--- src/rtl/booth_multiplier_pkg.sv ---
// -----------------------------------------------------------------------------
// booth_multiplier_pkg
// Shared types and constants for the sequential radix-2 Booth multiplier.
//   DW           operand width (signed, two's complement)
//   DW_OUT       product width, always 2*DW
//   CW           width of the Booth step counter (counts 0..DW)
//   mult_state_t controller states IDLE/LOAD/CALC/DONE
//   booth_reg_t  working register set {a, q, q_1, m}
// Ports: none (package).
// -----------------------------------------------------------------------------
package booth_multiplier_pkg;

  localparam int DW     = 8;
  localparam int DW_OUT = 2 * DW;
  localparam int CW     = $clog2(DW + 1);

  typedef enum logic [1:0] {
    IDLE = 2'd0,
    LOAD = 2'd1,
    CALC = 2'd2,
    DONE = 2'd3
  } mult_state_t;

  // Plain encodings used by the controller state register.
  localparam logic [1:0] ST_IDLE = IDLE;
  localparam logic [1:0] ST_LOAD = LOAD;
  localparam logic [1:0] ST_CALC = CALC;
  localparam logic [1:0] ST_DONE = DONE;

  // a and m carry one extra bit so that m = -2^(DW-1) can be subtracted
  // without overflowing the partial product.
  typedef struct packed {
    logic [DW:0]   a;
    logic [DW-1:0] q;
    logic          q_1;
    logic [DW:0]   m;
  } booth_reg_t;

  localparam booth_reg_t BOOTH_REG_CLR = '{
    a:   {(DW + 1){1'b0}},
    q:   {DW{1'b0}},
    q_1: 1'b0,
    m:   {(DW + 1){1'b0}}
  };

  // Sign-extend a DW-bit operand to the DW+1-bit accumulator width.
  function automatic logic [DW:0] sext_operand(input logic [DW-1:0] v);
    return {v[DW-1], v};
  endfunction

endpackage

--- src/rtl/booth_multiplier_if.sv ---
// -----------------------------------------------------------------------------
// booth_multiplier_if
// Request/result bundle of the Booth multiplier.
//   i_start        start request (sampled only while the multiplier is idle)
//   i_multiplicand signed operand M
//   i_multiplier   signed operand Q
//   o_result       signed product, held until the next completion
//   o_ready        one-cycle pulse marking a new o_result
//   o_busy         high while an operation is in flight
// Modports: master (requester / downstream view), slave (multiplier).
// -----------------------------------------------------------------------------
interface booth_multiplier_if import booth_multiplier_pkg::*; ();

  logic              i_start;
  logic [DW-1:0]     i_multiplicand;
  logic [DW-1:0]     i_multiplier;
  logic [DW_OUT-1:0] o_result;
  logic              o_ready;
  logic              o_busy;

  modport master (
    output i_start, i_multiplicand, i_multiplier,
    input  o_result, o_ready, o_busy
  );

  modport slave (
    input  i_start, i_multiplicand, i_multiplier,
    output o_result, o_ready, o_busy
  );

endinterface

--- src/rtl/booth_step.sv ---
// -----------------------------------------------------------------------------
// booth_step
// One combinational radix-2 Booth iteration:
//   {q[0], q_1} = 01 -> a + m, 10 -> a - m, otherwise a unchanged,
//   then arithmetic right shift of {a, q, q_1} by one bit.
// Ports:
//   cur  working registers before the step
//   nxt  working registers after the step (m passes through unchanged)
// -----------------------------------------------------------------------------
module booth_step import booth_multiplier_pkg::*; (
  input  booth_reg_t cur,
  output booth_reg_t nxt
);

  logic [DW:0] sum_s;

  // Add, subtract or keep the partial product depending on the Booth pair.
  always_comb begin
    sum_s = cur.a;
    case ({cur.q[0], cur.q_1})
      2'b01:   sum_s = cur.a + cur.m;
      2'b10:   sum_s = cur.a - cur.m;
      default: sum_s = cur.a;
    endcase
  end

  // Arithmetic shift: a's MSB is replicated, a's LSB moves into q, q's LSB into q_1.
  assign nxt = {sum_s[DW], sum_s[DW:1], sum_s[0], cur.q[DW-1:1], cur.q[0], cur.m};

endmodule

--- src/rtl/booth_multiplier.sv ---
// -----------------------------------------------------------------------------
// booth_multiplier
// Sequential signed radix-2 Booth multiplier, one add/subtract per clock.
// A start seen in IDLE captures the operands; DW Booth steps follow in CALC,
// and DONE registers the product and pulses o_ready for one cycle, DW+1 edges
// after the start edge. o_ready/o_result feed the display stage directly.
// Ports:
//   clk  system clock, rising edge
//   rst  asynchronous, active-low reset
//   bus  booth_multiplier_if.slave (i_start, operands, o_result, o_ready, o_busy)
// Optional build macro:
//   MULT_EARLY_ZERO_EN  when defined, a zero operand bypasses CALC via LOAD and
//                       the zero result appears 2 edges after the start edge.
// -----------------------------------------------------------------------------
module booth_multiplier import booth_multiplier_pkg::*; (
  input logic               clk,
  input logic               rst,
  booth_multiplier_if.slave bus
);

  localparam logic [CW-1:0] CNT_ZERO  = {CW{1'b0}};
  localparam logic [CW-1:0] CNT_ONE   = {{(CW - 1){1'b0}}, 1'b1};
  localparam logic [CW-1:0] CNT_LAST  = CW'(DW - 1);

  logic [1:0]        state_r;
  logic [1:0]        state_s;
  booth_reg_t        breg_r;
  booth_reg_t        breg_s;
  booth_reg_t        step_s;
  logic [CW-1:0]     count_r;
  logic [CW-1:0]     count_s;
  logic [DW_OUT-1:0] result_r;
  logic              ready_r;
  logic              busy_r;

`ifdef MULT_EARLY_ZERO_EN
  logic              zero_s;

  // Either operand zero means the product is zero without any Booth steps.
  always_comb begin
    if ((bus.i_multiplicand == {DW{1'b0}}) || (bus.i_multiplier == {DW{1'b0}})) begin
      zero_s = 1'b1;
    end else begin
      zero_s = 1'b0;
    end
  end
`endif

  booth_step u_step (
    .cur (breg_r),
    .nxt (step_s)
  );

  // Controller next-state and working-register update.
  always_comb begin
    state_s = state_r;
    breg_s  = breg_r;
    count_s = count_r;
    case (state_r)
      ST_IDLE: begin
        if (bus.i_start) begin
          breg_s.a   = {(DW + 1){1'b0}};
          breg_s.q   = bus.i_multiplier;
          breg_s.q_1 = 1'b0;
          breg_s.m   = sext_operand(bus.i_multiplicand);
          count_s    = CNT_ZERO;
`ifdef MULT_EARLY_ZERO_EN
          if (zero_s) begin
            // Clearing q makes {a, q} an exact zero product for DONE.
            breg_s.q = {DW{1'b0}};
            state_s  = ST_LOAD;
          end else begin
            state_s  = ST_CALC;
          end
`else
          state_s = ST_CALC;
`endif
        end else begin
          state_s = ST_IDLE;
        end
      end
      ST_LOAD: begin
`ifdef MULT_EARLY_ZERO_EN
        state_s = ST_DONE;
`else
        // Not entered in this build; return to IDLE without emitting a result.
        state_s = ST_IDLE;
`endif
      end
      ST_CALC: begin
        breg_s  = step_s;
        count_s = count_r + CNT_ONE;
        if (count_r == CNT_LAST) begin
          state_s = ST_DONE;
        end else begin
          state_s = ST_CALC;
        end
      end
      ST_DONE: begin
        state_s = ST_IDLE;
      end
      default: begin
        state_s = ST_IDLE;
        breg_s  = BOOTH_REG_CLR;
        count_s = CNT_ZERO;
      end
    endcase
  end

  // Controller state, working registers and step counter.
  always_ff @(posedge clk or negedge rst) begin
    if (!rst) begin
      state_r <= ST_IDLE;
      breg_r  <= BOOTH_REG_CLR;
      count_r <= CNT_ZERO;
    end else begin
      state_r <= state_s;
      breg_r  <= breg_s;
      count_r <= count_s;
    end
  end

  // Registered outputs: result/pulse on the DONE edge, busy tracks the next state.
  always_ff @(posedge clk or negedge rst) begin
    if (!rst) begin
      result_r <= {DW_OUT{1'b0}};
      ready_r  <= 1'b0;
      busy_r   <= 1'b0;
    end else begin
      if (state_r == ST_DONE) begin
        result_r <= {breg_r.a[DW-1:0], breg_r.q};
        ready_r  <= 1'b1;
      end else begin
        result_r <= result_r;
        ready_r  <= 1'b0;
      end
      busy_r <= (state_s != ST_IDLE);
    end
  end

  assign bus.o_result = result_r;
  assign bus.o_ready  = ready_r;
  assign bus.o_busy   = busy_r;

endmodule

--- src/flat_wrapper.sv ---
// flat-port wrapper written by rule: the top's interface ports become plain ports
module booth_multiplier_flat import booth_multiplier_pkg::*;
  (clk, rst, bus_i_start, bus_i_multiplicand, bus_i_multiplier, bus_o_result, bus_o_ready, bus_o_busy);
  booth_multiplier_if bus_i ();
  input logic clk;
  input logic rst;
  input wire logic [$bits(bus_i.i_start)-1:0] bus_i_start;
  input wire logic [$bits(bus_i.i_multiplicand)-1:0] bus_i_multiplicand;
  input wire logic [$bits(bus_i.i_multiplier)-1:0] bus_i_multiplier;
  output wire logic [$bits(bus_i.o_result)-1:0] bus_o_result;
  output wire logic [$bits(bus_i.o_ready)-1:0] bus_o_ready;
  output wire logic [$bits(bus_i.o_busy)-1:0] bus_o_busy;
  assign bus_i.i_start = bus_i_start;
  assign bus_i.i_multiplicand = bus_i_multiplicand;
  assign bus_i.i_multiplier = bus_i_multiplier;
  assign bus_o_result = bus_i.o_result;
  assign bus_o_ready = bus_i.o_ready;
  assign bus_o_busy = bus_i.o_busy;
  booth_multiplier u_core (.clk(clk), .rst(rst), .bus(bus_i));
endmodule
--- config.mk ---
export PLATFORM = ihp-sg13g2
export DESIGN_NAME = booth_multiplier_flat
export DESIGN_NICKNAME = d
export VERILOG_FILES = /design/src/rtl/booth_multiplier_pkg.sv /design/src/rtl/booth_multiplier_if.sv /design/src/rtl/booth_step.sv /design/src/rtl/booth_multiplier.sv /design/src/flat_wrapper.sv
export SDC_FILE = /design/constraint.sdc
export NUM_CORES = 1
export LEC_CHECK = 0
export ABC_AREA = 0
export BUFFER_PORTS_ARGS = -buffer_cell sg13g2_buf_2
export CORE_ASPECT_RATIO = 1.25
export CORE_MARGIN = 20
export CORE_UTILIZATION = 50
export CTS_CLUSTER_DIAMETER = 80
export DETAILED_ROUTE_END_ITERATION = 8
export PLACE_DENSITY_LB_ADDON = 0.15
export REMOVE_ABC_BUFFERS = 1
export SYNTH_ARGS = -nofsm -noshare
export SYNTH_HDL_FRONTEND = slang
export SYNTH_HIERARCHICAL = 1
export SYNTH_SLANG_ARGS = --single-unit
export TNS_END_PERCENT = 50
--- constraint.sdc ---
create_clock -name clk -period 2.1 [get_ports clk]
set_clock_uncertainty 0.1 [all_clocks]
set_input_delay 0.315 -clock clk [delete_from_list [all_inputs] [get_ports clk]]
set_output_delay 0.315 -clock clk [all_outputs]
set_load 0.02 [all_outputs]
Yosys cells after proc, flatten, opt, wreduce, memory -nomap -nowiden
Cells that the tools add are included.
- output and inout bits: 18
- register bits after elaboration: 51
- $add $sub $neg: 3
- bitwise operators: 1
- reductions and logical operators: 6
- eq/ne operators: 7
- muxes and demuxes: 9
- operators with widths (kind ; number):
    27-bit case mux with 2 select lines ; 1
    27-bit 2-to-1 mux ; 1
    9-bit case mux with 2 select lines ; 1
    9-bit adder ; 1
    9-bit subtractor ; 1
    4-bit case mux with 2 select lines ; 1
    2-bit equality test, second input constant ; 3
    2-bit case mux with 3 select lines ; 1
    4-bit by 1-bit adder with 4-bit output, second input constant ; 1
    2-bit by 1-bit equality test with 1-bit output, second input constant ; 2
    4-bit by 3-bit equality test with 1-bit output, second input constant ; 1
    4-bit 2-to-1 mux ; 1
    2-bit nonzero test ; 2
    3-bit AND reduction ; 1
    2-bit logical NOT ; 1
    1-bit 2-to-1 mux ; 2
    2-bit 2-to-1 mux ; 1
    2-bit != test, second input constant ; 1
    2-bit AND reduction ; 1
    2-bit OR reduction ; 1
    1-bit inverter ; 1

Depth between registers and ports, before layout
Gate-level depths: netlist (run 1).
- word-level depth: 4
- mapped depth: 15
- gate-level depth less buffers: 13

Modules after synthesis
The synthesis (run 1) kept the hierarchy.
- modules (own cells, without submodules) (module ; times used ; sequential area each (um^2) ; cells an instance ; area an instance (um^2)):
    booth_multiplier ; 1 ; 2449.4 ; 192 ; 3908.7
    booth_step ; 1 ; 0.0 ; 121 ; 1182.9

Worst setup path before layout (run 1)
Ideal clock, no wire load.
- path type: register to register
- from: reg u_core/breg_r[10] in the netlist's numbering
- to: reg u_core/breg_r[26] in the netlist's numbering
- path buffers: 2
- data required time: 1872 ps
- arrival: 1773 ps
- cell stages (with the launch flop): 16
- period minus slack after synthesis: 2001 ps
- slack: 99 ps
- path through: dfrbpq_1 nand2b_1 buf_4 and2_1 a221oi_1 a221oi_1 a221oi_1 nor4_2 o21ai_1 nand4_1 xnor2_1 a22oi_1 xnor2_1 buf_1 nand2_1 o21ai_1
- RTL lines (what ; RTL line ; text):
    from (decl) ; booth_multiplier.sv:27 ; booth_reg_t breg_r;
    from (signal assigned) ; booth_multiplier.sv:118 ; breg_r <= breg_s;

==> run metrics, run 1 <==
die area 19900 µm²; vias in the first global route roughly 2200; Synth Flop Type dfrbpq_1; CTS root buf buf_4; Final Util a little under three fifths; synth warn 5; Hold-fix buffers, CTS 0; Max FO, Critical Path 6; simple-gate portion of the synthesized area a little over an eighth; setup_tns 0 ns; Setup violations, final 0; detailed-route via count 2292; P&R area growth vs syn 9.62%; XOR/XNOR Fraction of Synth Area under 10%; hold crit path type in2async; max-fanout violation count 0; Tcrit/Tclk final between 90% and 100%; Sink Count 50; highest clock rate a little under 500 MHz; largest family of logic cells by synthesized area compound AO/OA/AOI/OAI gates; worst skew pair latency between 0.2 and 0.25 ns; commonest non-fill, non-tap cells in the layout 50 x o21ai_1, 48 x buf_1, 45 x dfrbpq_1; Synth Cell Area a little over 5000 µm²; crit path DAT about 2.0 ns; Die X between 100 and 150 µm; Least-Margin Pin Slew 0.312 ns; Vias/cell approximately 6.1; FF-to-FF path depth 13; core area 9840 µm²; Port Buffers 36; Site Rows 29; GPL Wtd Cong just over 0.5; average size of a mapped cell between 15 and 20 µm²; crit start category flop; compound-gate portion of the synthesized area between 10% and 20%; # Max-Cap Violations 0; Crit Path Category reg2reg; TritonRoute pass-1 iters 4; sequential element share of the synthesized area between 40% and 50%; n_taps 0; Post-Syn Instances ~310; deepest clock path buffer count 2; first-pass GRT wire length 14.0 mm; die height between 150 and 200 µm; initial antenna violation count 0; mux share of post-synthesis cell area under 10%; ratio of cells with drive above 1 in the final layout around 15%; RSZ-0062 raised after global routing true; initial drt markers between 150 and 200; DR WL/cell between 20 and 25 µm; GRT Overall Usage under 10%; filler cell count 554; I/O Pins 37; dpl hpwl 6.63 mm; Tmin final about 2.0 ns; final hold slack 0.185 ns; global route overflow 0; ANT cells 0; number of CTS-inserted buffers 9; commonest non-fill, non-tap cell in the layout o21ai_1; fin nets 393; pin count of the biggest net entering global routing 9; Required @ worst endpoint between 2 and 2.5 ns; status complete, no violations; Finished Cell Area 5580 µm²; CTS tree done; synth unique cells 32; post-placement cell area approximately 5300 µm²; antenna-violating nets left 0; DRC 0; fin. max-slew vios 0; clk slew on worst S/H paths 0.05 ns; nature of the critical path endpoint flop; Rel. slew slack roughly 90%; Hold Fails Final Rpt 0; Routed WL 8.79 mm; H-tree depth 3; Initial Util 51.8%; reg2reg setup slack 0.07 ns; Synth Register Bits 50
==> synthesized netlist by cell type, types with 4 or more instances <==
library cell  count  area, µm²
xor2_1            5       72.6
a21oi_1           7       63.5
buf_1            23        167
nand2_1          31        225
nand2b_1          5       45.4
nor2_1           11       79.8
nor2b_1           5       45.4
buf_8             5        118
inv_1            22        120
buf_4             5       72.6
a22oi_1          37        401
mux2_1           11        200
xnor2_1          16        232
dfrbpq_1         50       2450
o21ai_1          50        454
a221oi_1          4       58.1
==> metal layers <==
| layer | global-route usage, % | routed length [µm] |
|---|---|---|
| Metal2 | 16.5 | 4540 |
| Metal4 | 0 | 489 |
| Metal5 | 0 | 45 |
| Metal3 | 9.43 | 3720 |
==> repair_timing <==
| item | CTS | global route |
|---|---|---|
| endpoints found under the setup margin | 2 | 3 |
| pin swaps | 2 | 10 |
| setup buffers | 3 | 7 |
| gates resized for setup | 0 | 7 |
==> metrics by stage <==
stage / setup WS, ns / cells
5_1_grt: -0.0920 / 378
3_3_place_gp: 0.117 / 353
6_report: 0.0692 / 378
3_5_place_dp: 0.0376 / 353
4_1_cts: 0.00464 / 371
2_1_floorplan: 0.0602 / 279
==> cell families after synthesis <==
kind of cell | count (synthesis)
AO/OA/AOI/OAI | 99
XOR/XNOR | 21
buffers and inverters | 56
flip-flops | 50
multiplexers | 11
AND/OR/NAND/NOR | 76
==> state kept, by name, summed over array words and instances (netlist names) <==
register	flops
u_core/bus.o_ready	1
u_core/count_r	4
u_core/breg_r	27
u_core/bus.o_busy	1
u_core/bus.o_result	16
u_core/state_r	1
==> critical path: stages, from the launching register on <==
cell      delay, ns
dfrbpq_2       0.21
or4_1          0.28
o21ai_1        0.14
xor2_1         0.15
inv_1          0.06
a221oi_1       0.19
nor4_2         0.08
o21ai_1        0.06
nand4_1        0.14
xnor2_1        0.12
a22oi_1        0.12
xnor2_1        0.13
nand2_1        0.07
o21ai_1        0.04
==> path summary, 6_finish.rpt <==
kind / startpoint / end
setup / recovery: u_core/breg_r[3] / u_core/breg_r[25]
min in group clk: u_core/bus.o_result[10] / u_core/bus.o_result[10]
hold reg to reg: u_core/bus.o_result[10] / u_core/bus.o_result[10]
hold / removal: rst / u_core/bus.o_result[3]
setup reg to reg: u_core/breg_r[3] / u_core/breg_r[25]
max in group asynchronous: rst / u_core/bus.o_result[12]
==> cell type report <==
class                   instances  area [µm²]  area share (%)
clock buffers                   9         131            2.34
repair buffers                 84         675            12.1
multi-input cells             207        2170            38.8
clock inverters                 6        32.7           0.585
inverters                      22         120            2.14
flip-flops and latches         50        2460            44.0
Power of run 1 is not shown: default switching activity piles up to over one toggle a cycle in this logic, so the estimate is an artifact.
==> run 2: changes to the inputs <==
SYNTH_HIERARCHICAL = default   (was 1)
==> run 2 against run 1 <==
- global-route usage shrank 0.061 points
- die area shrank 2.8%
- register-to-register slack gained 0.08 ns
- non-clock buffer count shrank 9
- first-iteration DRC count shrank 38%
- setup slack gained 0.084 ns
- area after synthesis shrank 3.9%
- via count shrank 3.6%
- sequential cell count shrank 2
- wire length shrank 3.3%
- fmax grew 4.3%
- critical path type unchanged
- largest cell class unchanged
==> run metrics, run 2 <==
P&R area growth vs syn 10.6%; Final Util 57.9% (+1.2 points); die area 19400 µm² (-2.8%); clk slew on worst S/H paths 0.05 ns (about the same); global route overflow 0 (unchanged); max-fanout violation count 0 (unchanged); kind of cell adding the most delay to the critical path simple AND/OR/NAND/NOR gates; H-tree depth 3 (unchanged); CP bufs+invs 0 (-1); Die X 129 µm (-1.4%); sequential element share of the synthesized area 48.0% (-0.067 points); Vias/cell 6.26 (+3.3%); Largest register FFs 25 (-7.4%); Synth Register Bits 48 (-4.0%); status complete, no violations; # Max-Cap Violations 0 (unchanged); top cell type by total area after synthesis dfrbpq_1; pin count of the biggest net entering global routing 9 (unchanged); hold crit path type in2reg; synth warn 1 (-4); commonest non-fill, non-tap cell in the layout dfrbpq_1; area occupied by multi-input gates 2270 µm² (+4.7%); GRT Overall Usage 6.19% (-0.061 points); vias in the first global route 2236 (+0.49%); worst skew pair latency 0.23 ns (about the same); filler cell count 512 (-7.6%); TritonRoute pass-1 iters 4 (unchanged); Synth top cells by count 48 x dfrbpq_1, 35 x o21ai_1, 30 x nand2_1, 22 x mux2_1, 19 x nor2_1; worst-path cell chain or4_1 -> o21ai_1 -> xor2_1 -> a221oi_1 -> nor4_2 -> xnor2_1 -> mux2_1 -> xor2_1 -> o21ai_1; fin nets 374 (-4.8%); Synth Flop Type dfrbpq_1; DRC 0 (unchanged); highest clock rate 514 MHz (+4.3%); dpl hpwl 6.56 mm (-0.97%); number of CTS-inserted buffers 9 (unchanged); Synth top area share 48.0% (-0.067 points); CTS tree done; I/O Pins 37 (unchanged); Post-Syn Instances 291 (-7.0%); Metal4 Wirelength 183 µm (-63%); die height 151 µm (-1.4%); Tmin final 1.95 ns (-0.0836 ns); antenna-violating nets left 0 (unchanged); slack of the critical path 0.153 ns (+0.0836 ns); nature of the critical path endpoint flop; top-count cell post-synth dfrbpq_1; Rel. slew slack 83.2% (-4.3 points); WL Metal3 3.81 mm (+2.4%); top cells by area, synth dfrbpq_1 48%, mux2_1 8.2%, o21ai_1 6.5%, nand2_1 4.4%, xnor2_1 3.3%; Sink Count 48 (-4.0%); crit path DAT 1.96 ns (-0.07 ns); n_taps 0 (unchanged); Top reg by flops u_core.breg_r; Initial Util 52.4% (+0.61 points); fin. max-slew vios 0 (unchanged); commonest non-fill, non-tap cells in the layout 47 x dfrbpq_1, 38 x buf_1, 37 x buf_2; ratio of cells with drive above 1 in the final layout 14.4% (-0.63 points); Required @ worst endpoint 2.11 ns (about the same); Crit Path Category reg2reg; initial drt markers 106 (-38%); Hold-fix buffers, CTS 0 (unchanged); ANT cells 0 (unchanged); crit start category flop; CP max stage delay 0.30 ns (+0.02 ns); initial antenna violation count 0 (unchanged); detailed-route via count 2210 (-3.6%); core area 9350 µm² (-5.0%); DR WL/cell 24.1 µm (+3.6%); Site Rows 28 (-3.4%); Port Buffers 36 (unchanged); Routed WL 8.51 mm (-3.3%); Tcrit/Tclk final 92.7% (-4.0 points); Synth Cell Area 4900 µm² (-3.9%); synth unique cells 30 (-6.3%); Hold Fails Final Rpt 0 (unchanged); first-pass GRT wire length 13.4 mm (-4.4%); worst slack at placement 0.107 ns (+0.0698 ns); Setup violations, final 0 (unchanged); highest metal used Metal4; Least-Margin Pin Slew 0.420 ns (+0.109 ns); Slowest cell on crit path or4_1; GPL Wtd Cong 0.473 (-7.7%); average size of a mapped cell 16.8 µm² (+3.4%); CTS root buf buf_4; Max FO, Critical Path 8 (+2); register area 2350 µm² (-4.3%); wl on Metal2 4.52 mm (-0.57%); deepest clock path buffer count 2 (unchanged)
-- run 2: cell count changes in the layout (fill, tap and decap cells not counted), sizes merged, moves of 6 or more --
cell / delta
a21oi: +6
a22oi: -25
buf: -9
inv: -19
mux2: +11
nand3: +6
nor2: +8
nor3: +6
o21ai: -15
-- run 2: through the flow --
stage | TNS, ns | hold slack [ns] | cells | area (µm²)
floorplan | -0.0542 | 0.147 | 269 | 4660
global placement | 0 | 0.160 | 341 | 5250
detailed placement | 0 | 0.167 | 341 | 5250
CTS | 0 | 0.124 | 350 | 5380
global route | -0.00263 | 0.117 | 353 | 5410
finish | 0 | 0.135 | 353 | 5410
-- run 2: repair_timing --
item / CTS / global route
resized for setup: 0 / 2
setup endpoints to repair: 0 / 2
setup buffers: 0 / 3
endpoints found under the hold margin: 0 / 0
-- run 2: cell type report --
type | instances | area share (%)
clock buffers | 9 | 2.41
inverters | 9 | 0.905
multi-input cells | 212 | 41.9
flip-flops and latches | 48 | 43.5
repair buffers | 75 | 11.3
-- run 2: cell families (layout without fill, tap and decap cells) --
group / count (synthesis) / after routing / share of synthesized area [%]
multiplexers: 22 / 22 / 8.15
AO/OA/AOI/OAI: 71 / 71 / 14.6
XOR/XNOR: 15 / 15 / 4.45
buffers and inverters: 31 / 93 / 5.75
flip-flops: 48 / 48 / 48.0
AND/OR/NAND/NOR: 104 / 104 / 19.0
-- run 2: worst paths after layout --
check	start	depth (start not counted)	end	slack (ns)
min	bus_i_multiplicand[6]	3	u_core.breg_r[6]	0.14
max in group asynchronous	rst	3	u_core.bus.o_result[9]	1.23
max reg2reg	u_core.breg_r[0]	9	u_core.breg_r[23]	0.15
max	u_core.breg_r[0]	9	u_core.breg_r[23]	0.15
min reg2reg	u_core.count_r[3]	1	u_core.state_r[0]	0.18
min in group asynchronous	rst	1	u_core.breg_r[25]	0.18
-- run 2: per-layer routing --
layer,vias up,track usage (%)
Metal3,32,10.2
Metal1,1186,-
Metal5,-,0
Metal2,992,15.2
Metal4,0,0
-- run 2: worst min-delay path, delay by kind of cell --
kind	cells	cell delay, ns
buffers and inverters	1	0.06
and+or+nand+nor	1	0.03
AOI/OAI and AO/OA	1	0.04
Power of run 2 is left out for the same reason.
==> run 3: changes to the inputs <==
ABC_AREA = 1   (was 0)
==> run 3 against run 2 <==
- hold slack better by 0.024 ns
- highest routed layer unchanged
- cell area is 11% lower
- non-clock buffer count is 19 lower
- critical path type unchanged
- synthesized cell count is 11% lower
- sequential cell count stayed put
==> run metrics, run 3 <==
Hold Fails Final Rpt 0 (unchanged); initial drt markers 90 (-15%); pin count of the biggest net entering global routing 9 (unchanged); Port Buffers 36 (unchanged); highest clock rate 594 MHz (+16%); Synth Cell Area 4270 µm² (-13%); Setup violations, final 0 (unchanged); Synth Register Bits 48 (unchanged); number of CTS-inserted buffers 9 (unchanged); TritonRoute pass-1 iters 4 (unchanged); highest metal used Metal4; Rel. slew slack 90.0% (+6.7 points); Largest register FFs 25 (unchanged); Resize count post-CTS 0 (unchanged); dpl hpwl 5.31 mm (-19%); DRC 0 (unchanged); GPL Wtd Cong 0.503 (+6.3%); setup_tns 0 ns (unchanged); largest family of logic cells by synthesized area simple AND/OR/NAND/NOR gates; antenna-violating nets left 0 (unchanged); Site Rows 26 (-7.1%); nature of the critical path endpoint flop; ANT cells 0 (unchanged); GRT Overall Usage 5.46% (-0.73 points); simple-gate portion of the synthesized area 15.5% (-3.5 points); deepest clock path buffer count 2 (unchanged); crit path DAT 1.70 ns (-0.26 ns); final hold slack 0.160 ns (+0.0244 ns); Final Util 59.7% (+1.8 points); initial antenna violation count 0 (unchanged); Routed WL 6.67 mm (-22%); top cell type by total area after synthesis dfrbpq_1; XOR/XNOR Fraction of Synth Area 7.13% (+2.7 points); status complete, no violations; Tcrit/Tclk final 80.2% (-12 points); max-fanout violation count 0 (unchanged); CTS root buf buf_4; Required @ worst endpoint 2.11 ns (about the same); Synth top area share 55.0% (+7.0 points); commonest non-fill, non-tap cells in the layout 48 x dfrbpq_1, 38 x o21ai_1, 38 x buf_2; P&R area growth vs syn 12.6%; die area 17600 µm² (-9.1%); I/O Pins 37 (unchanged); H-tree depth 3 (unchanged); top-count cell post-synth dfrbpq_1; wl on Metal2 3.68 mm (-18%); # Max-Cap Violations 0 (unchanged); synth warn 1 (unchanged); Least-Margin Pin Slew 0.252 ns (-0.169 ns); Hold-fix buffers, CTS 0 (unchanged); Initial Util 53.0% (+0.62 points); detailed-route via count 1752 (-21%); RSZ-0062 raised after global routing false; filler cell count 421 (-18%); Vias/cell 5.58 (-11%); core area 8070 µm² (-14%); mux share of post-synthesis cell area 1.27% (-6.9 points); WL Metal3 2.91 mm (-24%); Top reg by flops u_core.breg_r; Setup Buffers After CTS 0 (unchanged); die height 143 µm (-4.8%); commonest non-fill, non-tap cell in the layout dfrbpq_1; Post-Syn Instances 258 (-11%); top cells by area, synth dfrbpq_1 55%, o21ai_1 8.1%, nand2_1 6.1%, xnor2_1 4.4%, inv_1 3.6%; Tmin final 1.68 ns (-0.262 ns); DR WL/cell 21.2 µm (-12%); crit start category flop; Metal4 Wirelength 79 µm (-57%); CTS tree done; Max FO, Critical Path 8 (unchanged); reg2reg setup slack 0.42 ns (+0.26 ns); vias in the first global route 1804 (-19%); fin. max-slew vios 0 (unchanged); global route overflow 0 (unchanged); average size of a mapped cell 16.6 µm² (-1.5%); sequential element share of the synthesized area 55.0% (+7.0 points); fin nets 335 (-10%); compound-gate portion of the synthesized area 15.2% (+0.56 points); n_taps 0 (unchanged); Synth top cells by count 48 x dfrbpq_1, 38 x o21ai_1, 36 x nand2_1, 28 x inv_1, 16 x a21oi_1; Die X 123 µm (-4.5%); worst skew pair latency 0.23 ns (about the same); Crit Path Category reg2reg; ratio of cells with drive above 1 in the final layout 20.7% (+6.3 points); synth unique cells 23 (-23%); Synth Flop Type dfrbpq_1; first-pass GRT wire length 10.7 mm (-21%); hold crit path type in2reg; clk slew on worst S/H paths 0.05 ns (about the same); Sink Count 48 (unchanged)
## run 3: cell types whose count changed after synthesis, sizes merged, moves of 5 or more
cell	previous run	this run
nor2	19	12
inv	9	32
nand2	30	46
buf	22	9
nand4	6	0
mux2	22	3
a22oi	12	0
a21o	6	1
a21oi	13	19
## run 3: path summary, 6_finish.rpt
check	startpoint	endpoint	cells past startpoint
hold reg to reg	u_core.count_r[3]	u_core.state_r[0]	1
max in group asynchronous	rst	u_core.bus.o_result[4]	3
min in group asynchronous	rst	u_core.breg_r[2]	1
hold / removal	bus_i_multiplicand[7]	u_core.breg_r[7]	3
setup / recovery	u_core.breg_r[9]	u_core.breg_r[25]	19
setup reg to reg	u_core.breg_r[9]	u_core.breg_r[25]	19
## run 3: per-layer routing
metal / GRT usage [%] / vias up
Metal1: - / 1001
Metal3: 8.53 / 10
Metal5: 0 / -
Metal4: 0 / 0
Metal2: 14.2 / 741
## run 3: layout make-up
| class | instances | area [µm²] | area share (%) |
|---|---|---|---|
| inverter | 32 | 185 | 3.84 |
| clock buffer | 9 | 131 | 2.71 |
| timing repair buffer | 56 | 475 | 9.88 |
| multi-input combinational | 169 | 1670 | 34.7 |
| sequential | 48 | 2350 | 48.9 |
## run 3: cells by family (layout without fill, tap and decap cells)
logic type      Yosys count  in the layout
buf+inv                  41             97
simple gates             80             80
xor+xnor                 21             21
flops                    48             48
compound gates           65             65
mux                       3              3
## run 3: critical path, stage by stage (launching register included)
cell and delay (ns):
dfrbpq_1 0.23, inv_4 0.04, nand2_2 0.09, nand3_1 0.12
a21oi_1 0.14, a21oi_2 0.06, o21ai_1 0.14, nand2_1 0.09
nand2_2 0.05, nand2_2 0.05, nand2_2 0.05, nand2_2 0.05
nand2_2 0.04, nand2_2 0.05, nand2_2 0.04, nand2_1 0.05
nand2_1 0.04, nand2_1 0.05, nand3_1 0.04, nand2_1 0.05
## run 3: stage by stage
step	instances	area, µm²	worst slack (ns)
floorplan	249	4210	0.587
global placement	305	4680	0.452
detailed placement	305	4680	0.432
CTS	314	4810	0.399
global route	314	4810	0.255
finish	314	4810	0.415
Power of run 3 is left out for the same reason.
